This design was run with modified .lib files in place of the original ASAP7 PDK's. Gate delays, capacitances and power were changed (see the excerpt below), so these are not the results of the original ASAP7. The PDK's .lef, .gds and wire RC files are unchanged.

===== src/rtl/uart_pkg.sv =====
// Shared types and helpers for the UART receive path.
package uart_pkg;

  typedef enum logic [2:0] {
    S_IDLE,
    S_START,
    S_DATA,
    S_PARITY,
    S_STOP,
    S_WAIT_HIGH
  } rx_state_t;

  localparam int PAR_NONE = 0;
  localparam int PAR_ODD  = 1;
  localparam int PAR_EVEN = 2;

  // Data field is sized for the widest (9-bit) frame; narrower words are zero-extended.
  typedef struct packed {
    logic       brk;
    logic       ferr;
    logic       perr;
    logic [8:0] data;
  } rx_word_t;

  function automatic logic maj3(input logic [2:0] s);
    return (s[0] & s[1]) | (s[0] & s[2]) | (s[1] & s[2]);
  endfunction

endpackage


===== src/rtl/uart_rx_fifo.sv =====
// First-word-fall-through FIFO with occupancy output. A push into a full
// FIFO is accepted only when a pop happens in the same cycle.
module uart_rx_fifo #(
  parameter int WIDTH = 12,
  parameter int DEPTH = 8
) (
  input  logic                      clk,
  input  logic                      rst,
  input  logic                      push,
  input  logic [WIDTH-1:0]          wdata,
  input  logic                      pop,
  output logic [WIDTH-1:0]          rdata,
  output logic                      valid,
  output logic                      full,
  output logic [$clog2(DEPTH):0]    level
);

  localparam int AW = $clog2(DEPTH);

  logic [WIDTH-1:0] mem [DEPTH];
  logic [AW-1:0]    wr_ptr;
  logic [AW-1:0]    rd_ptr;
  logic             do_pop;
  logic             do_push;

  assign valid   = (level != '0);
  assign full    = (level == (AW+1)'(DEPTH));
  assign do_pop  = pop && valid;
  assign do_push = push && (!full || do_pop);
  // Head is forced to zero when empty so the outputs read 0 after reset.
  assign rdata   = valid ? mem[rd_ptr] : '0;

  // Pointer and occupancy bookkeeping; pointers wrap naturally (power-of-two depth).
  always_ff @(posedge clk) begin
    if (rst) begin
      wr_ptr <= '0;
      rd_ptr <= '0;
      level  <= '0;
    end else begin
      if (do_push) wr_ptr <= wr_ptr + 1'b1;
      if (do_pop)  rd_ptr <= rd_ptr + 1'b1;
      case ({do_push, do_pop})
        2'b10:   level <= level + 1'b1;
        2'b01:   level <= level - 1'b1;
        default: level <= level;
      endcase
    end
  end

  // Storage array; contents need no reset because valid gates the head.
  always_ff @(posedge clk) begin
    if (do_push) mem[wr_ptr] <= wdata;
  end

endmodule


===== src/rtl/uart_rx_frame.sv =====
// UART receiver: synchronise, re-align on each start edge, majority-vote
// around mid-bit, flag parity/framing/break errors, buffer words in a FIFO.
module uart_rx_frame
  import uart_pkg::*;
#(
  parameter int    CLK_DIV    = 434,
  parameter int    DATA_BITS  = 8,
  parameter string PARITY     = "NONE",
  parameter int    STOP_BITS  = 1,
  parameter int    FIFO_DEPTH = 8
) (
  input  logic                          clk,
  input  logic                          rst,
  input  logic                          i_uart_rx,
  output logic                          m_valid,
  input  logic                          m_ready,
  output logic [DATA_BITS-1:0]          m_data,
  output logic                          m_perr,
  output logic                          m_ferr,
  output logic                          m_brk,
  output logic                          o_overflow,
  input  logic                          i_clr_ovf,
  output logic                          o_busy,
  output logic [$clog2(FIFO_DEPTH):0]   o_level
);

  localparam int PMODE = (PARITY == "ODD")  ? PAR_ODD  :
                         (PARITY == "EVEN") ? PAR_EVEN : PAR_NONE;
  localparam int CW = $clog2(CLK_DIV);
  localparam logic [CW-1:0] HALF = CW'(CLK_DIV / 2);
  localparam logic [CW-1:0] LAST = CW'(CLK_DIV - 1);

  if (CLK_DIV < 8) begin : g_bad_div
    $error("uart_rx_frame: CLK_DIV must be >= 8");
  end
  if (DATA_BITS < 5 || DATA_BITS > 9) begin : g_bad_bits
    $error("uart_rx_frame: DATA_BITS must be 5..9");
  end
  if (PARITY != "NONE" && PARITY != "ODD" && PARITY != "EVEN") begin : g_bad_par
    $error("uart_rx_frame: PARITY must be NONE, ODD or EVEN");
  end
  if (STOP_BITS != 1 && STOP_BITS != 2) begin : g_bad_stop
    $error("uart_rx_frame: STOP_BITS must be 1 or 2");
  end
  if (FIFO_DEPTH < 2 || (FIFO_DEPTH & (FIFO_DEPTH - 1)) != 0) begin : g_bad_depth
    $error("uart_rx_frame: FIFO_DEPTH must be a power of two >= 2");
  end

  logic                 sync1, sync2, prev;
  logic [2:0]           samp;
  rx_state_t            state, state_nx;
  logic [CW-1:0]        cyc;
  logic [3:0]           idx;
  logic [DATA_BITS-1:0] shreg;
  logic                 perr_r, par_r, ferr_r;
  logic                 start_edge, tick, bit_val;
  logic                 push, fifo_full, ovf_set;
  rx_word_t             word, head;
  logic                 head_unused;

  assign start_edge = prev & ~sync2;
  assign tick       = (state != S_IDLE) && (cyc == HALF);
  assign bit_val    = maj3(samp);
  assign o_busy     = (state != S_IDLE);

  // Line synchroniser, start-edge history and the 3-sample vote window.
  always_ff @(posedge clk) begin
    if (rst) begin
      sync1 <= 1'b1;
      sync2 <= 1'b1;
      prev  <= 1'b0;
      samp  <= 3'b111;
    end else begin
      sync1 <= i_uart_rx;
      sync2 <= sync1;
      prev  <= sync2;
      samp  <= {samp[1:0], sync2};
    end
  end

  // Bit-period counter: held at 0 in IDLE so every start edge re-aligns timing.
  always_ff @(posedge clk) begin
    if (rst || state == S_IDLE) cyc <= '0;
    else if (cyc == LAST)       cyc <= '0;
    else                        cyc <= cyc + 1'b1;
  end

  // State register.
  always_ff @(posedge clk) begin
    if (rst) state <= S_IDLE;
    else     state <= state_nx;
  end

  // Next-state, word assembly and push strobe (push happens on the last stop sample).
  always_comb begin
    state_nx  = state;
    push      = 1'b0;
    word      = '0;
    word.data = 9'(shreg);
    word.perr = perr_r;
    word.ferr = ferr_r | ~bit_val;
    word.brk  = word.ferr && (shreg == '0) && (PMODE == PAR_NONE || !par_r);
    case (state)
      S_IDLE:      if (start_edge) state_nx = S_START;
      S_START:     if (tick) state_nx = bit_val ? S_IDLE : S_DATA;
      S_DATA:      if (tick && idx == 4'(DATA_BITS - 1))
                     state_nx = (PMODE == PAR_NONE) ? S_STOP : S_PARITY;
      S_PARITY:    if (tick) state_nx = S_STOP;
      S_STOP:      if (tick && idx == 4'(STOP_BITS - 1)) begin
                     push     = 1'b1;
                     state_nx = word.ferr ? S_WAIT_HIGH : S_IDLE;
                   end
      S_WAIT_HIGH: if (sync2) state_nx = S_IDLE;
      default:     state_nx = S_IDLE;
    endcase
  end

  // Per-sample datapath: LSB-first shift, parity check, stop-bit accumulation.
  always_ff @(posedge clk) begin
    if (rst) begin
      idx    <= '0;
      shreg  <= '0;
      perr_r <= 1'b0;
      par_r  <= 1'b0;
      ferr_r <= 1'b0;
    end else if (tick) begin
      case (state)
        S_START: begin
          idx    <= '0;
          perr_r <= 1'b0;
          par_r  <= 1'b0;
          ferr_r <= 1'b0;
        end
        S_DATA: begin
          shreg <= {bit_val, shreg[DATA_BITS-1:1]};
          idx   <= (idx == 4'(DATA_BITS - 1)) ? 4'd0 : idx + 4'd1;
        end
        S_PARITY: begin
          par_r  <= bit_val;
          perr_r <= ((^shreg) ^ bit_val) != (PMODE == PAR_ODD);
        end
        S_STOP: begin
          if (!bit_val) ferr_r <= 1'b1;
          idx <= idx + 4'd1;
        end
        default: ;
      endcase
    end
  end

  uart_rx_fifo #(
    .WIDTH ($bits(rx_word_t)),
    .DEPTH (FIFO_DEPTH)
  ) u_fifo (
    .clk   (clk),
    .rst   (rst),
    .push  (push),
    .wdata (word),
    .pop   (m_ready),
    .rdata (head),
    .valid (m_valid),
    .full  (fifo_full),
    .level (o_level)
  );

  assign m_data      = head.data[DATA_BITS-1:0];
  assign m_perr      = head.perr;
  assign m_ferr      = head.ferr;
  assign m_brk       = head.brk;
  // Upper data bits are always zero for narrow frames.
  assign head_unused = ^head.data;

  assign ovf_set = push && fifo_full && !(m_valid && m_ready);

  // Sticky overflow; a drop in the same cycle as a clear keeps it set.
  always_ff @(posedge clk) begin
    if (rst)            o_overflow <= 1'b0;
    else if (ovf_set)   o_overflow <= 1'b1;
    else if (i_clr_ovf) o_overflow <= 1'b0;
  end

endmodule

===== config.mk =====
export PLATFORM = asap7
export DESIGN_NAME = uart_rx_frame
export DESIGN_NICKNAME = d
export VERILOG_FILES = /design/src/rtl/uart_pkg.sv /design/src/rtl/uart_rx_fifo.sv /design/src/rtl/uart_rx_frame.sv
export SDC_FILE = /design/constraint.sdc
export NUM_CORES = 1
export LEC_CHECK = 0
export BUFFER_PORTS_ARGS = -buffer_cell BUFx2_ASAP7_75t_R
export CORE_MARGIN = 1
export CORE_UTILIZATION = 55
export CORNER = TC
export CTS_CLUSTER_DIAMETER = 8
export DETAILED_ROUTE_END_ITERATION = 8
export GPL_TIMING_DRIVEN = 0
export PLACE_DENSITY_LB_ADDON = 0.1
export SYNTH_ARGS = -nofsm -noshare
export SYNTH_HDL_FRONTEND = slang
export SYNTH_SLANG_ARGS = --single-unit
export TC_NLDM_LIB_FILES = /design/modified/asap7sc7p5t_AO_RVT_TT_nldm_211120.lib /design/modified/asap7sc7p5t_INVBUF_RVT_TT_nldm_220122.lib /design/modified/asap7sc7p5t_OA_RVT_TT_nldm_211120.lib /design/modified/asap7sc7p5t_SIMPLE_RVT_TT_nldm_211120.lib /design/modified/asap7sc7p5t_SEQ_RVT_TT_nldm_220123.lib

===== constraint.sdc =====
# times in ps, capacitances in fF
create_clock -name clk -period 260 [get_ports clk]
set_input_delay 13 -clock clk [delete_from_list [all_inputs] [get_ports clk]]
set_output_delay 13 -clock clk [all_outputs]
set_load 2 [all_outputs]

===== asap7_excerpts/config.mk =====
# From asap7/config.mk (excerpt)
# The design's config.mk overrides what is set with ?=.
export DONT_USE_CELLS          = *x1p*_ASAP7* *xp*_ASAP7*
export DONT_USE_CELLS          += SDF* ICG*
export IO_PLACER_H             ?= M4
export IO_PLACER_V             ?= M5
export MIN_ROUTING_LAYER       ?= M2
export MIN_CLK_ROUTING_LAYER   ?= M4
export MAX_ROUTING_LAYER       ?= M7

===== asap7_excerpts/tech.lef =====
# From asap7/lef/asap7_tech_1x_201209.lef (excerpt)
LAYER M1
  TYPE ROUTING ;
  DIRECTION VERTICAL ;
  PITCH 0.036 ;
  WIDTH 0.018 ;
END M1
LAYER M2
  TYPE ROUTING ;
  DIRECTION HORIZONTAL ;
  WIDTH 0.018 ;
  PITCH 0.045 0.036 ;
END M2
LAYER M3
  TYPE ROUTING ;
  DIRECTION VERTICAL ;
  PITCH 0.036 ;
  WIDTH 0.018 ;
END M3
LAYER M4
  TYPE ROUTING ;
  DIRECTION HORIZONTAL ;
  PITCH 0.048 ;
  WIDTH 0.024 ;
END M4
LAYER M5
  TYPE ROUTING ;
  DIRECTION VERTICAL ;
  PITCH 0.048 ;
  WIDTH 0.024 ;
END M5
LAYER M6
  TYPE ROUTING ;
  DIRECTION HORIZONTAL ;
  PITCH 0.064 ;
  WIDTH 0.032 ;
END M6
LAYER M7
  TYPE ROUTING ;
  DIRECTION VERTICAL ;
  PITCH 0.064 ;
  WIDTH 0.032 ;
  TYPE ROUTING ;
  DIRECTION VERTICAL ;
END M7
# From asap7/lef/asap7sc7p5t_28_R_1x_220121a.lef (excerpt)
SITE asap7sc7p5t
  CLASS CORE ;
  SIZE 0.054 BY 0.270 ;
END asap7sc7p5t

===== asap7_excerpts/setRC.tcl =====
# From asap7/setRC.tcl (excerpt)
# kohm/um and fF/um, for estimates until the routed wires are extracted.
set_layer_rc -layer M2 -resistance 4.62311E-02 -capacitance 1.84542E-01
set_layer_rc -layer M3 -resistance 3.63251E-02 -capacitance 1.53955E-01
set_layer_rc -layer M4 -resistance 2.03083E-02 -capacitance 1.89434E-01
set_layer_rc -layer M5 -resistance 1.93005E-02 -capacitance 1.71593E-01
set_layer_rc -layer M6 -resistance 1.18619E-02 -capacitance 1.76146E-01
set_layer_rc -layer M7 -resistance 1.25311E-02 -capacitance 1.47030E-01
set_wire_rc -signal -resistance 3.23151E-02 -capacitance 1.73323E-01
set_wire_rc -clock -resistance 5.13971E-02 -capacitance 1.44549E-01

===== asap7_excerpts/modified/cells.lib =====
/* modified .lib (not the original values) */
/* Excerpt of the modified library that the flow read. It holds, for a selection of cell families,
   the type with the most total area after synthesis (run 1). It also covers part of the worst setup
   path after layout (run 1). Some of that path's arcs have their delay table, with only the index
   points near the path's slews and loads. Of an arc's conditions, only those that set its delay on
   the path are kept. The other tables are samples, cut to their first index points. All files have
   the units and conditions of the first. Everything else is left out. */
/* /design/modified/asap7sc7p5t_AO_RVT_TT_nldm_211120.lib (modified) */
library (asap7sc7p5t_AO_RVT_TT_nldm_211120) {
  delay_model : table_lookup;
  capacitive_load_unit (1,ff);
  leakage_power_unit : "1pW";
  time_unit : "1ps";
  voltage_unit : "1V";
  nom_voltage : 0.7;
  lu_table_template (delay_template_7x7_x1) {
    variable_1 : input_net_transition;
    variable_2 : total_output_net_capacitance;
  }
  power_lut_template (power_template_7x7_x1) {
    variable_1 : input_transition_time;
    variable_2 : total_output_net_capacitance;
  }
  cell (AOI21x1_ASAP7_75t_R) {
    area : 0.11664;
    leakage_power () {
      value : 185.36;
    }
    pin (Y) {
      direction : output;
      function : "(!A1 * !B) + (!A2 * !B)";
      max_capacitance : 23.04;
      timing () {
        related_pin : "A1";
        timing_sense : negative_unate;
        timing_type : combinational;
        cell_rise (delay_template_7x7_x1) {
          index_1 ("5, 10, 20");
          index_2 ("0.36, 0.72, 1.44");
          values ( \
            "6.74367, 8.00482, 10.4281", \
            "7.77303, 9.02221, 11.46", \
            "9.30889, 10.8127, 13.5217" \
          );
        }
      }
      internal_power () {
        related_pin : "B";
        when : "(!A1 * !A2)";
        rise_power (power_template_7x7_x1) {
          index_1 ("5, 10, 20");
          index_2 ("0.36, 0.72, 1.44");
          values ( \
            "0.172487, 0.175171, 0.178446", \
            "0.16858, 0.171918, 0.174938", \
            "0.168402, 0.168361, 0.169408" \
          );
        }
      }
    }
    pin (A1) {
      direction : input;
      capacitance : 1.52415;
      rise_capacitance : 1.5054;
      fall_capacitance : 1.52415;
    }
    pin (A2) {
      direction : input;
      capacitance : 1.31971;
      rise_capacitance : 1.31971;
      fall_capacitance : 1.31858;
    }
    pin (B) {
      direction : input;
      capacitance : 1.55409;
      rise_capacitance : 1.55409;
      fall_capacitance : 1.55139;
    }
  }
}
/* /design/modified/asap7sc7p5t_INVBUF_RVT_TT_nldm_220122.lib (modified) */
library (asap7sc7p5t_INVBUF_RVT_TT_nldm_211120) {
  lu_table_template (delay_template_7x7_x1) {
    variable_1 : input_net_transition;
    variable_2 : total_output_net_capacitance;
  }
  cell (BUFx2_ASAP7_75t_R) {
    area : 0.0729;
    leakage_power () {
      value : 113.234;
    }
    pin (Y) {
      direction : output;
      function : "A";
      max_capacitance : 92.16;
      timing () {
        related_pin : "A";
        timing_sense : positive_unate;
        timing_type : combinational;
        cell_fall (delay_template_7x7_x1) {
          index_1 ("5, 10, 20");
          index_2 ("1.44, 2.88");
          values ( \
            "12.9283, 15.0624", \
            "14.108, 16.2573", \
            "16.684, 18.7734" \
          );
        }
      }
    }
    pin (A) {
      direction : input;
      capacitance : 0.801418;
      rise_capacitance : 0.801418;
      fall_capacitance : 0.801345;
    }
  }
  cell (INVx1_ASAP7_75t_R) {
    area : 0.04374;
    leakage_power () {
      value : 37.8575;
    }
    pin (Y) {
      direction : output;
      function : "!A";
      max_capacitance : 46.08;
      timing () {
        related_pin : "A";
        timing_sense : negative_unate;
        timing_type : combinational;
        cell_rise (delay_template_7x7_x1) {
          index_1 ("5, 10, 20");
          index_2 ("0.72, 1.44, 2.88");
          values ( \
            "5.52572, 7.873, 12.4604", \
            "6.95949, 9.29272, 13.8503", \
            "9.27456, 12.2149, 16.9317" \
          );
        }
      }
    }
    pin (A) {
      direction : input;
      capacitance : 0.756312;
      rise_capacitance : 0.756312;
      fall_capacitance : 0.755969;
    }
  }
}
/* /design/modified/asap7sc7p5t_OA_RVT_TT_nldm_211120.lib (modified) */
library (asap7sc7p5t_OA_RVT_TT_nldm_211120) {
  lu_table_template (delay_template_7x7_x1) {
    variable_1 : input_net_transition;
    variable_2 : total_output_net_capacitance;
  }
  cell (OA211x2_ASAP7_75t_R) {
    area : 0.11664;
    leakage_power () {
      value : 221.824;
    }
    pin (Y) {
      direction : output;
      function : "(A1 * B * C) + (A2 * B * C)";
      max_capacitance : 92.16;
      timing () {
        related_pin : "C";
        timing_sense : positive_unate;
        timing_type : combinational;
        when : "(A1 * A2 * B)";
        cell_fall (delay_template_7x7_x1) {
          index_1 ("10, 20, 40");
          index_2 ("1.44, 2.88");
          values ( \
            "37.4885, 41.4446", \
            "40.8409, 44.7928", \
            "48.2808, 52.2268" \
          );
        }
      }
    }
    pin (A1) {
      direction : input;
      capacitance : 0.502735;
      rise_capacitance : 0.497617;
      fall_capacitance : 0.502735;
    }
    pin (A2) {
      direction : input;
      capacitance : 0.532415;
      rise_capacitance : 0.532151;
      fall_capacitance : 0.532415;
    }
    pin (B) {
      direction : input;
      capacitance : 0.405626;
      rise_capacitance : 0.405626;
      fall_capacitance : 0.399175;
    }
    pin (C) {
      direction : input;
      capacitance : 0.416588;
      rise_capacitance : 0.416588;
      fall_capacitance : 0.407732;
    }
  }
}
/* /design/modified/asap7sc7p5t_SIMPLE_RVT_TT_nldm_211120.lib (modified) */
library (asap7sc7p5t_SIMPLE_RVT_TT_nldm_211120) {
  lu_table_template (delay_template_7x7_x1) {
    variable_1 : input_net_transition;
    variable_2 : total_output_net_capacitance;
  }
  power_lut_template (power_template_7x7_x1) {
    variable_1 : input_transition_time;
    variable_2 : total_output_net_capacitance;
  }
  cell (AND2x2_ASAP7_75t_R) {
    area : 0.08748;
    leakage_power () {
      value : 178.245;
    }
    pin (Y) {
      direction : output;
      function : "(A * B)";
      max_capacitance : 92.16;
    }
    pin (A) {
      direction : input;
      capacitance : 0.604158;
      rise_capacitance : 0.604158;
      fall_capacitance : 0.587629;
    }
    pin (B) {
      direction : input;
      capacitance : 0.657902;
      rise_capacitance : 0.657531;
      fall_capacitance : 0.657902;
    }
  }
  cell (AND3x1_ASAP7_75t_R) {
    area : 0.08748;
    pin (Y) {
      direction : output;
      function : "(A * B * C)";
      max_capacitance : 46.08;
      timing () {
        related_pin : "B";
        timing_sense : positive_unate;
        timing_type : combinational;
        cell_fall (delay_template_7x7_x1) {
          index_1 ("5, 10, 20");
          index_2 ("0.72, 1.44, 2.88");
          values ( \
            "9.14848, 10.8262, 13.9013", \
            "10.3069, 11.9916, 15.071", \
            "12.4477, 14.1363, 17.2201" \
          );
        }
      }
    }
    pin (A) {
      direction : input;
      capacitance : 0.737194;
      rise_capacitance : 0.736378;
      fall_capacitance : 0.737194;
    }
    pin (B) {
      direction : input;
      capacitance : 0.691269;
      rise_capacitance : 0.691269;
      fall_capacitance : 0.676376;
    }
    pin (C) {
      direction : input;
      capacitance : 0.690362;
      rise_capacitance : 0.690362;
      fall_capacitance : 0.674096;
    }
  }
  cell (FAx1_ASAP7_75t_R) {
    area : 0.20412;
    leakage_power () {
      value : 218.555;
    }
    pin (CON) {
      direction : output;
      function : "(!A * !B) + (!A * !CI) + (!B * !CI)";
      max_capacitance : 46.08;
      timing () {
        related_pin : "A";
        timing_sense : negative_unate;
        timing_type : combinational;
        cell_rise (delay_template_7x7_x1) {
          index_1 ("5, 10, 20");
          index_2 ("0.72, 1.44");
          values ( \
            "17.0978, 22.1133", \
            "18.522, 23.5854", \
            "21.0704, 26.1275" \
          );
        }
      }
    }
    pin (SN) {
      direction : output;
      function : "(A * B * !CI) + (A * !B * CI) + (!A * B * CI) + (!A * !B * !CI)";
      max_capacitance : 46.08;
    }
    pin (A) {
      direction : input;
      capacitance : 2.41159;
      rise_capacitance : 2.40674;
      fall_capacitance : 2.41159;
    }
    pin (B) {
      direction : input;
      capacitance : 2.63566;
      rise_capacitance : 2.63454;
      fall_capacitance : 2.63566;
    }
    pin (CI) {
      direction : input;
      capacitance : 1.97269;
      rise_capacitance : 1.96984;
      fall_capacitance : 1.97269;
    }
  }
  cell (NAND2x1_ASAP7_75t_R) {
    area : 0.08748;
    leakage_power () {
      value : 75.7255;
    }
    pin (Y) {
      direction : output;
      function : "(!A) + (!B)";
      max_capacitance : 46.08;
      timing () {
        related_pin : "B";
        timing_sense : negative_unate;
        timing_type : combinational;
        cell_fall (delay_template_7x7_x1) {
          index_1 ("10, 20");
          index_2 ("0.72, 1.44, 2.88");
          values ( \
            "8.79523, 11.0965, 15.5677", \
            "11.0331, 14.1575, 19.1654" \
          );
        }
      }
      internal_power () {
        related_pin : "B";
        rise_power (power_template_7x7_x1) {
          index_1 ("5, 10, 20");
          index_2 ("0.72, 1.44, 2.88");
          values ( \
            "0.188078, 0.19556, 0.201619", \
            "0.180679, 0.186541, 0.193321", \
            "0.173359, 0.177819, 0.184575" \
          );
        }
      }
    }
    pin (A) {
      direction : input;
      capacitance : 1.0793;
      rise_capacitance : 1.0793;
      fall_capacitance : 1.03983;
    }
    pin (B) {
      direction : input;
      capacitance : 1.07946;
      rise_capacitance : 1.07784;
      fall_capacitance : 1.07946;
    }
  }
  cell (NOR2x1_ASAP7_75t_R) {
    area : 0.08748;
    leakage_power () {
      value : 73.8565;
    }
    pin (Y) {
      direction : output;
      function : "(!A * !B)";
      max_capacitance : 46.08;
      timing () {
        related_pin : "A";
        timing_sense : negative_unate;
        timing_type : combinational;
        cell_rise (delay_template_7x7_x1) {
          index_1 ("5, 10, 20");
          index_2 ("0.72, 1.44");
          values ( \
            "8.07165, 10.5117", \
            "9.37932, 11.8386", \
            "11.4555, 14.1921" \
          );
        }
      }
    }
    pin (A) {
      direction : input;
      capacitance : 0.971319;
      rise_capacitance : 0.934831;
      fall_capacitance : 0.971319;
    }
    pin (B) {
      direction : input;
      capacitance : 0.986665;
      rise_capacitance : 0.986665;
      fall_capacitance : 0.984269;
    }
  }
  cell (OR3x1_ASAP7_75t_R) {
    area : 0.08748;
    leakage_power () {
      value : 117.556;
    }
    pin (Y) {
      direction : output;
      function : "(A) + (B) + (C)";
      max_capacitance : 46.08;
      timing () {
        related_pin : "C";
        timing_sense : positive_unate;
        timing_type : combinational;
        cell_fall (delay_template_7x7_x1) {
          index_1 ("10, 20");
          index_2 ("1.44, 2.88, 5.76");
          values ( \
            "20.5826, 24.3312, 30.7966", \
            "21.8952, 25.6283, 32.1148" \
          );
        }
      }
    }
    pin (A) {
      direction : input;
      capacitance : 0.715726;
      rise_capacitance : 0.715726;
      fall_capacitance : 0.713189;
    }
    pin (B) {
      direction : input;
      capacitance : 0.669205;
      rise_capacitance : 0.655509;
      fall_capacitance : 0.669205;
    }
    pin (C) {
      direction : input;
      capacitance : 0.669551;
      rise_capacitance : 0.654577;
      fall_capacitance : 0.669551;
    }
  }
  cell (XNOR2x2_ASAP7_75t_R) {
    area : 0.16038;
    leakage_power () {
      value : 309.863;
    }
    pin (Y) {
      direction : output;
      function : "(A * B) + (!A * !B)";
      max_capacitance : 92.16;
      timing () {
        related_pin : "A";
        timing_sense : positive_unate;
        timing_type : combinational;
        when : "B";
        cell_rise (delay_template_7x7_x1) {
          index_1 ("5, 10, 20");
          index_2 ("1.44, 2.88");
          values ( \
            "16.9815, 19.8474", \
            "17.8769, 20.7424", \
            "19.6202, 22.4762" \
          );
        }
      }
    }
    pin (A) {
      direction : input;
      capacitance : 0.972655;
      rise_capacitance : 0.968393;
      fall_capacitance : 0.972655;
    }
    pin (B) {
      direction : input;
      capacitance : 0.940348;
      rise_capacitance : 0.940348;
      fall_capacitance : 0.83577;
    }
  }
}
/* /design/modified/asap7sc7p5t_SEQ_RVT_TT_nldm_220123.lib (modified) */
library (asap7sc7p5t_SEQ_RVT_TT_nldm_220123) {
  lu_table_template (delay_template_7x7) {
    variable_1 : input_net_transition;
    variable_2 : total_output_net_capacitance;
  }
  power_lut_template (passive_power_template_7x1) {
    variable_1 : input_transition_time;
  }
  cell (DFFHQNx1_ASAP7_75t_R) {
    area : 0.2916;
    leakage_power () {
      value : 282.577;
    }
    pin (QN) {
      direction : output;
      function : "IQN";
      max_capacitance : 46.08;
      timing () {
        related_pin : "CLK";
        timing_sense : non_unate;
        timing_type : rising_edge;
        cell_rise (delay_template_7x7) {
          index_1 ("10, 20, 40");
          index_2 ("1.44, 2.88");
          values ( \
            "34.2334, 39.3138", \
            "36.3196, 41.3994", \
            "39.7775, 44.861" \
          );
        }
      }
    }
    pin (CLK) {
      direction : input;
      capacitance : 0.50322;
      rise_capacitance : 0.502935;
      fall_capacitance : 0.50322;
      internal_power () {
        when : "(!D * !QN)";
        fall_power (passive_power_template_7x1) {
          index_1 ("5, 10, 20");
          values ( \
            "0.516453, 0.513365, 0.508055" \
          );
        }
      }
    }
    pin (D) {
      direction : input;
      capacitance : 0.592351;
      rise_capacitance : 0.592351;
      fall_capacitance : 0.589048;
    }
    ff (IQN,IQNN) {
      clocked_on : "CLK";
      next_state : "!D";
    }
  }
}

# results with the modified .lib
Word-level counts from Yosys, hierarchy flattened
Memories as Yosys holds them, arrays and structs flattened. A register that Yosys moved wholly into a read port is not among the register bits.
Cells that the tools add are included.
{"block": "classes", "addsub": 6, "n_eq_ne": 18, "n_mux": 24, "n_bitwise": 10, "n_reduce_logical": 29}
{"cell": "$mux 3", "count": 9}
{"cell": "$pmux 3 s6", "count": 1}
{"cell": "$ne 2x2->1 const B", "count": 7}
{"cell": "$mux 12", "count": 1}
{"cell": "$pmux 4 s3", "count": 1}
{"cell": "$add 9x1->9 const B", "count": 1}
{"cell": "$eq 9x8->1 const B", "count": 1}
{"cell": "$eq 9x9->1 const B", "count": 1}
{"cell": "$add 4x1->4 const B", "count": 2}
{"cell": "$logic_and 1x1->1", "count": 8}
{"cell": "$logic_not 8->1", "count": 1}
{"cell": "$pmux 4 s2", "count": 1}
{"cell": "$reduce_bool 2->1", "count": 4}
{"cell": "$reduce_xor 8->1", "count": 1}
{"cell": "$mux 1", "count": 7}
{"cell": "$add 3x1->3 const B", "count": 2}
{"cell": "$eq 3x2->1 const B", "count": 2}
{"cell": "$eq 3x3->1 const B", "count": 2}
{"cell": "$reduce_and 2->1", "count": 3}
{"cell": "$reduce_and 6->1", "count": 1}
{"cell": "$reduce_bool 3->1", "count": 2}
{"cell": "$and 1x1->1", "count": 4}
{"cell": "$eq 4x3->1 const B", "count": 1}
{"cell": "$eq 4x4->1 const B", "count": 1}
{"cell": "other kinds (17)", "count": 23}
{"block": "totals", "register_bits": 43, "ramBits": 88, "word_cells": 102, "memories": 1}
{"memory": "u_fifo.mem", "words": 8, "width": 11, "read_ports": 1, "rd_clocked_by_memory_dff": 1, "wr": 1, "line": "uart_rx_fifo.sv:20", "text": "logic [WIDTH-1:0] mem [DEPTH];"}

Depth between registers and ports, before layout
Gate-level depths: netlist (run 1).
{"block": "logic_depth", "ltp_word": 8, "ltp_mapped": 10, "mapped_depth_nobuf": 8}

By module
From an unflattened synthesis (run 1), not the netlist that was laid out.
{"block": "hier_totals", "cells_unflattened": 772, "hier_area_um2": 98.269}
{"mod": "uart_rx_fifo", "n_inst": 1, "cells_per_inst": 586, "area_per_inst_um2": 74.533, "seq_area_each_um2": 31.784}
{"mod": "uart_rx_frame", "n_inst": 1, "cells_per_inst": 186, "area_per_inst_um2": 23.736, "seq_area_each_um2": 9.623}

Least setup slack after synthesis (run 1)
No wires, ideal clock.
{"block": "synth_path", "path_type": "flip-flop to flip-flop", "startpoint": "register state[0]", "endpoint": "register u_fifo.level[2]", "setup_time_ps": 7.5, "arrival_time_ps": 231.4, "path_slack_ps": 21.1, "path_stages_with_launch": 9, "synth_period_minus_slack_ps": 238.9, "cell_sequence": "DFFHQNx1 > AND3x2 > OR5x1 > OA31x2 > FAx1 > NOR2x1 > AO22x1 > XNOR2x2 > AND2x2"}
{"block": "synth_between", "elab_chain_cells": 8, "word_cells_on_any_way": 11, "classes_between": "eq/ne: 3; mux: 3; reduce/logical: 5"}
{"element": "start, declared", "line": "uart_rx_frame.sv:51", "text": "rx_state_t state, state_nx;"}
{"element": "start signal, assigned", "line": "uart_rx_frame.sv:91", "text": "else state <= state_nx;"}
{"element": "$reduce_bool 3->1", "line": "uart_rx_frame.sv:62", "text": "assign tick = (state != S_IDLE) && (cyc == HALF);"}
{"element": "$logic_and 1x1->1", "line": "uart_rx_frame.sv:62"}
{"element": "$logic_and 1x1->1", "line": "uart_rx_frame.sv:109", "text": "S_STOP: if (tick && idx == 4'(STOP_BITS - 1)) begin"}
{"element": "$mux 1", "line": "uart_rx_frame.sv:109"}
{"element": "$mux 1 *", "line": "uart_rx_frame.sv:103", "text": "case (state)"}
{"element": "$logic_and 1x1->1 *", "line": "uart_rx_fifo.sv:29", "text": "assign do_push = push && (!full || do_pop);"}
{"element": "$eq 2x1->1 / $eq 2x2->1 (equally long branches)", "line": "uart_rx_fifo.sv:42", "text": "case ({do_push, do_pop})"}
{"element": "$pmux 4 s2 / $reduce_bool 2->1 (equally long branches)"}
{"element": "end signal, assigned", "line": "uart_rx_fifo.sv:43", "text": "2'b10: level <= level + 1'b1;"}
{"element": "end signal, assigned", "line": "uart_rx_fifo.sv:44", "text": "2'b01: level <= level - 1'b1;"}
{"element": "end signal, assigned", "line": "uart_rx_fifo.sv:45", "text": "default: level <= level;"}
{"element": "end, declared", "line": "uart_rx_fifo.sv:15", "text": "output logic [$clog2(DEPTH):0] level"}
Every way passes the cells marked *; elsewhere a longest branch is shown, timed or not.
A chain may end at the register's enable or synchronous reset.

Cells and area after synthesis (run 1), for the excerpt's cell types
{"lib_cell": "DFFHQNx1", "count": 134, "total_area_um2": 39.074}
{"lib_cell": "NAND2x1", "count": 104, "total_area_um2": 9.098}
{"lib_cell": "AOI21x1", "count": 64, "total_area_um2": 7.465}
{"lib_cell": "OA211x2", "count": 56, "total_area_um2": 6.532}
{"lib_cell": "AND2x2", "count": 66, "total_area_um2": 5.774}
{"lib_cell": "AND3x1", "count": 48, "total_area_um2": 4.199}
{"lib_cell": "INVx1", "count": 81, "total_area_um2": 3.543}
{"lib_cell": "BUFx2", "count": 48, "total_area_um2": 3.499}
{"lib_cell": "OR3x1", "count": 39, "total_area_um2": 3.412}
{"lib_cell": "XNOR2x2", "count": 13, "total_area_um2": 2.085}
{"lib_cell": "NOR2x1", "count": 11, "total_area_um2": 0.962}
{"lib_cell": "FAx1", "count": 1, "total_area_um2": 0.204}
{"lib_cell": "types not in the excerpt (20)", "count": 98, "total_area_um2": 11.037}
{"lib_cell": "total", "count": 763, "total_area_um2": 96.884}

Slew, load and delay along the final worst setup path (run 1)
Extracted parasitics: loads include the wires, and delays are computed at the effective capacitance, not at the whole load.
{"block": "layout_path_start", "path_type": "flip-flop to output port", "launch_clock_arrival_ps": 66.7}
{"lib_cell": "DFFHQNx1", "pins": "CLK->QN", "edges": "rise->rise", "input_wire_delay_ps": 0.0, "in_slew_ps": 10.7, "fanout": 1, "output_load_fF": 1.97, "cell_delay_ps": 36.2, "t_out_ps": 103.0}
{"lib_cell": "BUFx6f", "pins": "A->Y", "edges": "rise->rise", "input_wire_delay_ps": 0.1, "in_slew_ps": 19.0, "fanout": 7, "output_load_fF": 13.12, "cell_delay_ps": 17.8, "t_out_ps": 120.9}
{"lib_cell": "BUFx6f", "pins": "A->Y", "edges": "rise->rise", "input_wire_delay_ps": 2.1, "in_slew_ps": 19.0, "fanout": 10, "output_load_fF": 13.35, "cell_delay_ps": 18.2, "t_out_ps": 141.3}
{"lib_cell": "NAND2x1", "pins": "B->Y", "edges": "rise->fall", "input_wire_delay_ps": 2.0, "in_slew_ps": 18.9, "fanout": 1, "output_load_fF": 0.53, "cell_delay_ps": 10.0, "t_out_ps": 153.2}
{"lib_cell": "OA211x2", "pins": "C->Y", "edges": "fall->fall", "input_wire_delay_ps": 0.0, "in_slew_ps": 10.8, "fanout": 1, "output_load_fF": 1.18, "cell_delay_ps": 37.0, "t_out_ps": 190.3}
{"lib_cell": "OR3x1", "pins": "C->Y", "edges": "fall->fall", "input_wire_delay_ps": 0.2, "in_slew_ps": 14.0, "fanout": 1, "output_load_fF": 1.51, "cell_delay_ps": 21.2, "t_out_ps": 211.6}
{"lib_cell": "AND3x1", "pins": "B->Y", "edges": "fall->fall", "input_wire_delay_ps": 0.4, "in_slew_ps": 11.3, "fanout": 1, "output_load_fF": 1.08, "cell_delay_ps": 11.4, "t_out_ps": 223.3}
{"lib_cell": "BUFx2", "pins": "A->Y", "edges": "fall->fall", "input_wire_delay_ps": 0.1, "in_slew_ps": 6.9, "fanout": 1, "output_load_fF": 2.29, "cell_delay_ps": 14.5, "t_out_ps": 238.0}
{"block": "layout_capture", "arrival_time_ps": 238.2, "required_time_ps": 247.0, "path_slack_ps": 8.8}

# results with the modified .lib
==> metrics.txt, run 1 <==
final setup violation count=0; unrepaired setup endpoints after global routing=false; Syn-to-layout area delta=11.4%; Critical Path AT=~240 ps; worst slew pin tran=about 70 ps; period utilization=between 90% and 100%; Period minus WS final=between 200 and 300 ps; largest net degree at the start of global routing=17; initial DRC count=122; clk slew on worst S/H paths=12 ps; grt peak-use layer=M2; main flop type after synthesis=DFFHQNx1; fraction of registers with async set/reset=0%; Max IR drop VDD=roughly 5.7 mV; Pins Over Slew Limit=0; Initial Util=between 50% and 60%; Clock Sink Count=~130; register area share after synthesis=just over 40%; routed wire length=between 1500 and 2000 µm; M4 Usage GRT=under 10%; Cell variety after synth=32; CTS buffer count=17; max cap viols=0; Warnings, synthesis=1; outcome=finished, final reports clean; top cells by area, synth=DFFHQNx1 (40%), NAND2x1 (9.4%), AOI21x1 (7.7%), OA211x2 (6.7%), AND2x2 (6.0%); dpl hpwl=1370 µm; H-Tree Level Count=4; M3 Usage GRT=21.4%; PnR worst setup slack=between 8 and 9 ps; Max Fclk=between 3 and 4 GHz; most common cell in the netlist=DFFHQNx1; hold crit path type=input port to flop; Ports=23; CTS tree=done; Syn Nets=769; wire per inst=between 2 and 2.5 µm; top cells by count, synth=DFFHQNx1 (134), NAND2x1 (104), INVx1 (81), AND2x2 (66), AOI21x1 (64); Setup Skew=a little over 5 ps; Synth Instances=roughly 760; CTS Buffer Depth=2; ant diodes=0; Antenna Nets Post-Route=0; critical path peak fanout=10; Die Y=15.3 µm; Final Hold Viols=0; std cell rows=between 40 and 50; clock root cell=BUFx4; worst setup path category=flop to primary output; CORE AREA=171 µm²; CP Capture Type=primary output; Layout Nets=about 820; # DRC=0; Synth top area share=40.3%; Synth Register Bits=around 130; syn avg cell area=around 0.13 µm²; Placer Congestion=around 0.56; Worst EP required=247 ps; DRT Pass-1 Iters=4; DIE AREA=roughly 230 µm²; hold_ws=between 1.5 and 2 ps; max_slew headroom=around 78%; grt total ovfl=0; pre-CTS WS=3.54 ps; layout cell share with drive strength beyond 1=a little under two fifths; gr usage total=between 10% and 20%; total number of vias=around 6600; number of vias per cell=approximately 7; first-pass GRT wire length=around 3000 µm; static leakage=131 nW; post-synth top area cell=DFFHQNx1; hold_sp=m_ready; launching point of the worst reg2reg path=state[1]; Fin Setup TNS=0 ps; worst skew pair latency=approximately 67 ps; vias in the first global route=about 6200; M2 usage=around a quarter; IO buf count=21; Syn Std Cell Area=approximately 97 µm²; pwr dens=around 16000 nW/µm²; die width=around 15 µm; CP Launch Type=flop
-- final cells by class --
type	count	area, µm²
Clock buffer	24	4.51
Sequential cell	134	39.1
Fill cell	892	63.5
Clock inverter	7	0.583
Multi-Input combinational cell	492	49.9
Timing Repair Buffer	34	2.49
Buffer	55	4.93
Tap cell	96	2.80
Inverter	82	3.63
-- power by group --
part | leakage (nW) | switching [W] | internal (W) | total, W
clock | 5.98 | 0.000288 | 0.000305 | 0.000593
combinational | 89.2 | 0.000295 | 0.000182 | 0.000477
sequential | 35.5 | 0.0000225 | 0.000583 | 0.000605
-- critical path: stages (launching register included) --
cell,delay [ps]
DFFHQNx1,36
BUFx6f,18
BUFx6f,18
NAND2x1,10
OA211x2,37
OR3x1,21
AND3x1,11
BUFx2,15
-- kinds of logic (layout without fill, tap and decap cells) --
group                    after synthesis  in the layout  synth area share, %
buffers and inverters                137            202                 8.16
adder cells (fa/ha/maj)                2              2                0.346
AND/OR/NAND/NOR                      303            303                 28.5
XOR/XNOR                              16             16                 2.65
AO/OA/AOI/OAI                        171            171                 20.1
flip-flops                           134            134                 40.3
-- per-stage QoR --
step,cells,total power [W],instance area (µm²),utilization [%]
floorplan,763,0.000941,96.9,-
global placement,880,0.00106,101,59.0
detailed placement,880,0.00106,101,59.0
CTS,923,0.00166,107,62.7
global route,924,0.00172,108,63.0
finish,924,0.00168,108,63.0
-- cell usage in the layout, fill, tap and decap left out, types with 2 or more instances in the layout --
master,count
AO21x1,12
OA211x2,56
OR2x2,8
AOI211x1,2
INVx4,5
AND4x1,12
AOI21x1,64
OAI21x1,4
AND5x2,2
XOR2x2,3
BUFx6f,8
AO22x1,3
BUFx4f,5
INVx3,3
OR4x1,2
OR3x1,39
OA21x2,29
XNOR2x2,13
AND2x2,66
NOR2x1,11
OR3x2,2
OR5x1,3
NAND3x1,4
BUFx2,73
BUFx10,16
INVx1,80
BUFx3,5
DFFHQNx1,133
AND3x1,48
BUFx5,3
NAND2x1,104
-- final timing paths --
kind         cells past startpoint                end  slack, ps
max reg2reg                      8  u_fifo.mem[2][10]          9
max                              7          m_data[6]          9
min                              5   u_fifo.rd_ptr[0]          2
min reg2reg                      1              sync2         33
-- flip-flops by register name (all words and copies together), names as in the netlist, 3 cells and up, named ones only --
register,count
cyc,9
idx,4
samp,3
shreg,8
state,3
u_fifo.level,4
u_fifo.mem,88
u_fifo.rd_ptr,3
u_fifo.wr_ptr,3
-- what timing repair did --
item                                    CTS  global route
endpoints found under the setup margin   12            12
hold buffers                             12             0
gates resized for setup                  13            12
hold endpoints to repair                 13             0
pin swaps                                 0             4
cloned                                    0             0
setup buffers                             0             1
-- routing by layer --
layer / share of wire [%] / wire (µm)
M4: 8.2 / 155
M6: 0 / 0
M7: 0 / 0
M3: 51 / 964
M5: 1.7 / 33
M2: 39 / 739
Power figures use the tool's default switching activity.
==> inputs of run 2 (changes only) <==
Settings changed: CELL_PAD_IN_SITES_DETAIL_PLACEMENT set to 0, CELL_PAD_IN_SITES_GLOBAL_PLACEMENT set to 1, CORE_UTILIZATION 55 to 50.
# results with the modified .lib
==> run 2 against run 1 <==
Effect of this change:
- routed wire length up 2.0%
- via count is essentially flat
- clock power decreased by 9.9%
- largest power group unchanged
==> metrics.txt, run 2 (synthesis results as in run 1) <==
outcome=finished, final reports clean; worst setup path category=flop to flop; CP Capture Type=flop; dpl hpwl=1400 µm (+2.5%); CTS buffer count=17 (unchanged); routed wire length=1930 µm (+2.0%); IO buf count=21 (unchanged); Max Fclk=3.95 GHz (-0.82%); reg-to-reg endpoint=u_fifo.level[2]; Multi-input gate area=49.9 µm² (unchanged); CP Launch Type=flop; grt total ovfl=0 (unchanged); Setup Skew=4.98 ps (-0.204 ps); # DRC=0 (unchanged); H-Tree Level Count=4 (unchanged); max cap viols=0 (unchanged); CTS Buffer Depth=2 (unchanged); sequential cell area=39.1 µm² (unchanged); total number of vias=6585 (-0.015%); vias in the first global route=6045 (-2.7%); DRT Pass-1 Iters=4 (unchanged); static leakage=130 nW (-0.62%); hold crit path type=input port to flop; Pins Over Slew Limit=0 (unchanged); std cell rows=51 (+6.3%); worst skew pair latency=66 ps (about the same); hold-critical path endpoint=idx[2]; Period minus WS final=253 ps (+2.09 ps); Die Y=15.9 µm (+4.2%); CORE AREA=191 µm² (+11%); CTS tree=done; CP peak stage delay=36 ps (about the same); Clock Sink Count=134 (unchanged); gr usage total=9.61% (-0.80 points); CP cell instances=BUFx6f -> AND3x2 -> OR5x1 -> OA31x2 -> FAx1 -> NOR2x1 -> AO22x1 -> XNOR2x2 -> AND2x2; critical path peak fanout=10 (unchanged); unrepaired setup endpoints after global routing=false; final setup violation count=0 (unchanged); max_slew headroom=77.3% (-0.94 points); Layout Nets=822 (unchanged); clk slew on worst S/H paths=11 ps (about the same); final cell count without fillers=929 (+0.54%); pwr dens=15100 nW/µm² (-2.9%); most frequent cells in the layout=DFFHQNx1 (133), NAND2x1 (104), INVx1 (82), BUFx2 (73), AND2x2 (66); Antenna Nets Post-Route=0 (unchanged); Worst EP required=316 ps (+69 ps); Cells on Worst Hold Path=5 (unchanged); highest-delay cell along the critical path=OA31x2; first-pass GRT wire length=3030 µm (-0.56%); initial DRC count=160 (+31%); Critical Path AT=309 ps (+71 ps); R2R cell count=9 (+1); Max IR drop VDD=6.38 mV (+12%); number of vias per cell=7.09 (-0.55%); largest register by flop count=u_fifo.mem; max reg flops=88 (unchanged); DIE AREA=253 µm² (+8.7%); most common cell after layout, fill and taps aside=DFFHQNx1; Ports=23 (unchanged); Final Hold Viols=0 (unchanged); Inst Count DP=886 (+0.68%); top flop regs=u_fifo.mem x88, cyc x9, shreg x8; clock root cell=BUFx4; Post-Route Utilization=56.3% (-6.7 points); worst slew pin tran=72.5 ps (+3.01 ps); Syn-to-layout area delta=11.0%; layout cell share with drive strength beyond 1=36.5% (-0.32 points); Placer Congestion=0.607 (+8.2%); wire per inst=2.08 µm (+1.4%); largest net degree at the start of global routing=17 (unchanged); Initial Util=50.7% (-5.8 points); r2r setup slk=7 ps (-2 ps); hold_sp=rst; period utilization=97.4% (+0.80 points); ant diodes=0 (unchanged); launching point of the worst reg2reg path=state[1]; Fillers=1025 (+15%); die width=15.9 µm (+4.2%)
-- run 2: cell types whose count changed in the layout (fill, tap and decap cells not counted), sizes merged --
| cell | previous run | this run |
|---|---|---|
| INV | 89 | 91 |
| BUF | 113 | 110 |
-- run 2: per-layer routing --
| metal | up-vias | wire (µm) | global-route usage (%) |
|---|---|---|---|
| M5 | 0 | 28 | 2.06 |
| M2 | 3659 | 803 | 22.2 |
| M3 | 263 | 966 | 19.9 |
| M6 | 0 | 0 | 0 |
| M1 | 2639 | - | - |
| M7 | - | 0 | 0 |
| M4 | 24 | 132 | 2.41 |
-- run 2: metrics by stage --
stage,power (W),cell area (µm²),setup TNS [ps],setup WS [ps],hold WS (ps)
2_1_floorplan,0.000941,96.9,0,21.1,19.0
3_3_place_gp,0.00106,101,0,4.88,30.1
3_5_place_dp,0.00107,101,-0.284,-0.284,30.1
4_1_cts,0.00161,107,0,0.639,1.36
5_1_grt,0.00167,108,0,0.219,2.15
6_report,0.00162,108,0,6.67,3.06
-- run 2: worst max path at each step --
stage	start	end	slack, ps	cells past startpoint
floorplan	state[0]	u_fifo.level[2]	21	8
global placement	state[0]	u_fifo.level[2]	5	8
detailed placement	state[0]	u_fifo.level[2]	-0.3	8
CTS	state[1]	u_fifo.level[2]	0.6	9
global route	flop	m_data[2]	0.2	7
finish	state[1]	u_fifo.level[2]	7	9
-- run 2: final cells by class --
class	count	area share (%)
Inverter	82	3.38
Tap cell	102	2.77
Sequential cell	134	36.4
Multi-Input combinational cell	492	46.4
Buffer	55	4.61
Clock inverter	9	0.583
Timing Repair Buffer	34	2.32
Clock buffer	21	3.57
-- run 2: what timing repair did --
item                                   CTS  global route
setup endpoints to repair               12            13
endpoints found under the hold margin   13             0
hold buffers                            12             0
gates resized for setup                 13            13
setup buffers                            1             0
pin swaps                                2             4
-- run 2: critical path: cells and delay by family (launching register included) --
family                     cells  cell delay, ps
AOI/OAI and AO/OA              2              59
xor gates and xnor gates       1              22
adders and majority gates      1              31
DFF                            1              35
buffers and inverters          1              16
and+or+nand+nor                4              76
-- run 2: report_power, final --
group          leakage (nW)  switching (W)  internal (W)
combinational          89.3       0.000297      0.000184
clock                  5.13       0.000274      0.000260
sequential             35.5      0.0000208      0.000583
total                   130       0.000592       0.00103
==> inputs of run 3 (changes only) <==
Settings changed: ABC_AREA set to 1.
# results with the modified .lib
==> run 3 against run 2 <==
Effect of this change:
- final cell count is 7.0% lower
- utilization is 0.86 points higher
- clock power is 3% higher
- die area is 4.9% lower
- count of clock-buffer cells in the layout is 3 higher
- routed wire length is 7.6% lower
- combinational power is 18% lower
- global-route usage is 0.38 points lower
- fmax is 0.55% higher
- setup slack better by 1.4 ps
- synthesized area is 5.6% lower
- critical endpoint is now m_brk
==> metrics.txt, run 3 <==
Area after DPL=95.8 µm² (-5.5%); CP Launch Type=flop; Initial Util=51.4% (+0.71 points); highest-delay cell along the critical path=OA211x2; period utilization=96.9% (-0.54 points); die width=15.5 µm (-2.5%); number of vias per cell=6.97 (-1.7%); Fin Setup TNS=0 ps (unchanged); post-synth top area cell=DFFHQNx1; most common cell after layout, fill and taps aside=AO21x1; outcome=finished, final reports clean; std cell rows=49 (-3.9%); Inst Count DP=820 (-7.4%); register area share after synthesis=42.7% (+2.4 points); worst setup path category=flop to primary output; Clock Sink Count=134 (unchanged); Period minus WS final=252 ps (-1.40 ps); Setup Skew=4.98 ps (-0.00232 ps); Synth Instances=701 (-8.1%); top flop regs=u_fifo.mem x88, cyc x9, shreg x8; IO buf count=21 (unchanged); Max Fclk=3.97 GHz (+0.55%); reg-to-reg endpoint=u_fifo.mem[2][9]; wire per inst=2.06 µm (-0.61%); M3 wire len=944 µm (-2.3%); Final Hold Viols=0 (unchanged); Top cell by count, worst path=OA21x2; Placer Congestion=0.576 (-5.0%); routed wire length=1780 µm (-7.6%); launching point of the worst reg2reg path=state[2]; fraction of registers with async set/reset=0% (unchanged); hold_sp=rst; vias in the first global route=5721 (-5.4%); final setup violation count=0 (unchanged); CTS Buffer Depth=2 (unchanged); Syn Std Cell Area=91.4 µm² (-5.6%); CP cell instances=BUFx5 -> INVx6 -> OA21x2 -> OA21x2 -> NAND2x1 -> OA211x2 -> BUFx2; DIE AREA=241 µm² (-4.9%); Ports=23 (unchanged); dpl hpwl=1250 µm (-11%); clk slew on worst S/H paths=11 ps (about the same); Fillers=933 (-9.0%); grt total ovfl=0 (unchanged); M2 usage=20.8% (-1.5 points); M3 Usage GRT=19.8% (-0.046 points); layout cell share with drive strength beyond 1=28.2% (-8.3 points); main flop type after synthesis=DFFHQNx1; pwr dens=15200 nW/µm² (+1.2%); hold-critical path endpoint=cyc[7]; Post-Route Utilization=57.1% (+0.86 points); # DRC=0 (unchanged); most common cell in the netlist=AO21x1; Layout Nets=759 (-7.7%); Synth Register Bits=134 (unchanged); hold crit path type=input port to flop; static leakage=119 nW (-8.7%); Worst EP required=247 ps (-69 ps); CTS buffer count=17 (unchanged); R2R cell count=9 (unchanged); final instance area=102 µm² (-5.5%); initial DRC count=129 (-19%); M4 wire len=84 µm (-36%); gr usage total=9.22% (-0.38 points); top cells by count, synth=AO21x1 (149), DFFHQNx1 (134), NOR2x1 (113), INVx1 (48), OA21x2 (35); syn avg cell area=0.130 µm² (+2.7%); critical path depth=7 (-2); r2r setup slk=13 ps (+7 ps); DRT Pass-1 Iters=3 (-1); CTS tree=done; largest net degree at the start of global routing=17 (unchanged); final cell count without fillers=864 (-7.0%); Syn-to-layout area delta=11.1%; CORE AREA=178 µm² (-6.9%); Max IR drop VDD=4.52 mV (-29%); Warnings, synthesis=1 (unchanged); Setup Buffers After CTS=0 (-1); worst skew pair latency=66 ps (about the same); largest register by flop count=u_fifo.mem; Cell variety after synth=35 (+9.4%); WL M2=728 µm (-9.3%); Cells on Worst Hold Path=5 (unchanged); ant diodes=0 (unchanged); Pins Over Slew Limit=0 (unchanged); max cap viols=0 (unchanged); max reg flops=88 (unchanged); unrepaired setup endpoints after global routing=false; WP buf/inv=3 (+2); grt peak-use layer=M2; max_slew headroom=71.6% (-5.8 points); clock root cell=BUFx4; Synth top area share=42.7% (+2.4 points); critical path peak fanout=9 (-1); first-pass GRT wire length=2840 µm (-6.4%); CP peak stage delay=35 ps (about the same); Critical Path AT=239 ps (-70 ps); Die Y=15.5 µm (-2.5%); Antenna Nets Post-Route=0 (unchanged); most frequent cells in the layout=AO21x1 (149), DFFHQNx1 (133), NOR2x1 (113), BUFx2 (58), INVx1 (50); worst slew pin tran=91.0 ps (+18.5 ps); total number of vias=6020 (-8.6%); top cells by area, synth=DFFHQNx1 (43%), AO21x1 (14%), NOR2x1 (11%), OA21x2 (3.9%), AOI21x1 (3.1%); CP top delay family=compound AO/OA/AOI/OAI gates; Syn Nets=707 (-8.1%); CP Capture Type=primary output; H-Tree Level Count=4 (unchanged); M4 Usage GRT=2.09% (-0.32 points)
run 3: cell types whose count changed after synthesis, sizes merged, moves of 12 or more:
cell	previous run	this run
OA211	56	2
AO21	12	167
NOR2	11	114
NAND2	104	14
XNOR2	13	1
AND3	49	34
OR3	41	8
AOI21	64	24
AND2	66	32
INV	82	51
BUF	55	40
run 3: worst reg2reg max path, stage delays in order (launching register included):
cell and delay, ps:
DFFHQNx1 48, INVx2 20, AND3x2 28, AND4x1 25, BUFx6f 16, AND2x4 20
AND4x2 30, BUFx6f 19, NOR2x1 14, AO21x2 21
run 3: cells by family after synthesis:
group | after synthesis | share of synthesized area [%]
xor+xnor | 10 | 1.75
fa+ha+maj | 2 | 0.367
buf+inv | 91 | 6.12
flops | 134 | 42.7
compound gates | 250 | 27.5
simple gates | 214 | 21.5
run 3: layout make-up:
type / instances / area [µm²] / share of cell area [%]
Inverter: 51 / 2.38 / 2.34
Timing Repair Buffer: 33 / 2.41 / 2.37
Buffer: 40 / 3.40 / 3.34
Clock buffer: 24 / 4.18 / 4.12
Clock inverter: 8 / 0.525 / 0.517
Multi-Input combinational cell: 476 / 46.8 / 46.0
Sequential cell: 134 / 39.1 / 38.5
Tap cell: 98 / 2.86 / 2.81
run 3: metal layers:
metal	vias up	share of wire, %
M7	-	0
M6	0	0
M5	0	1.5
M4	34	4.7
M3	222	53
M2	3298	41
M1	2466	-
run 3: through the flow:
step / worst slack (ps) / hold slack [ps] / total power [W]
CTS: 1.88 / 7.46 / 0.00155
detailed placement: 17.7 / 30.1 / 0.00101
finish: 8.07 / 8.97 / 0.00155
floorplan: 34.4 / 19.0 / 0.000920
global route: 0.149 / 7.52 / 0.00160
global placement: 20.4 / 30.1 / 0.00100
run 3: where the power goes:
part / internal (W) / total (W) / switching (W) / leakage, nW
clock network: 0.000277 / 0.000550 / 0.000273 / 5.39
logic: 0.000124 / 0.000393 / 0.000269 / 77.8
registers: 0.000582 / 0.000605 / 0.0000230 / 35.4
run 3: how the worst max path moves through the flow:
stage | from | end | slack (ps)
after global routing | flop | m_ferr | 0.1
after floorplan | state[2] | u_fifo.level[1] | 34
final | flop | m_brk | 8
after CTS | flop | m_brk | 2
after global placement | state[2] | u_fifo.level[1] | 20
after detailed placement | state[2] | u_fifo.level[1] | 18
run 3: repair_timing:
action	4_1_cts	5_1_grt
hold buffers	12	0
gates resized for setup	6	6
setup endpoints to repair	11	11
endpoints found under the hold margin	12	0
cloned	0	0
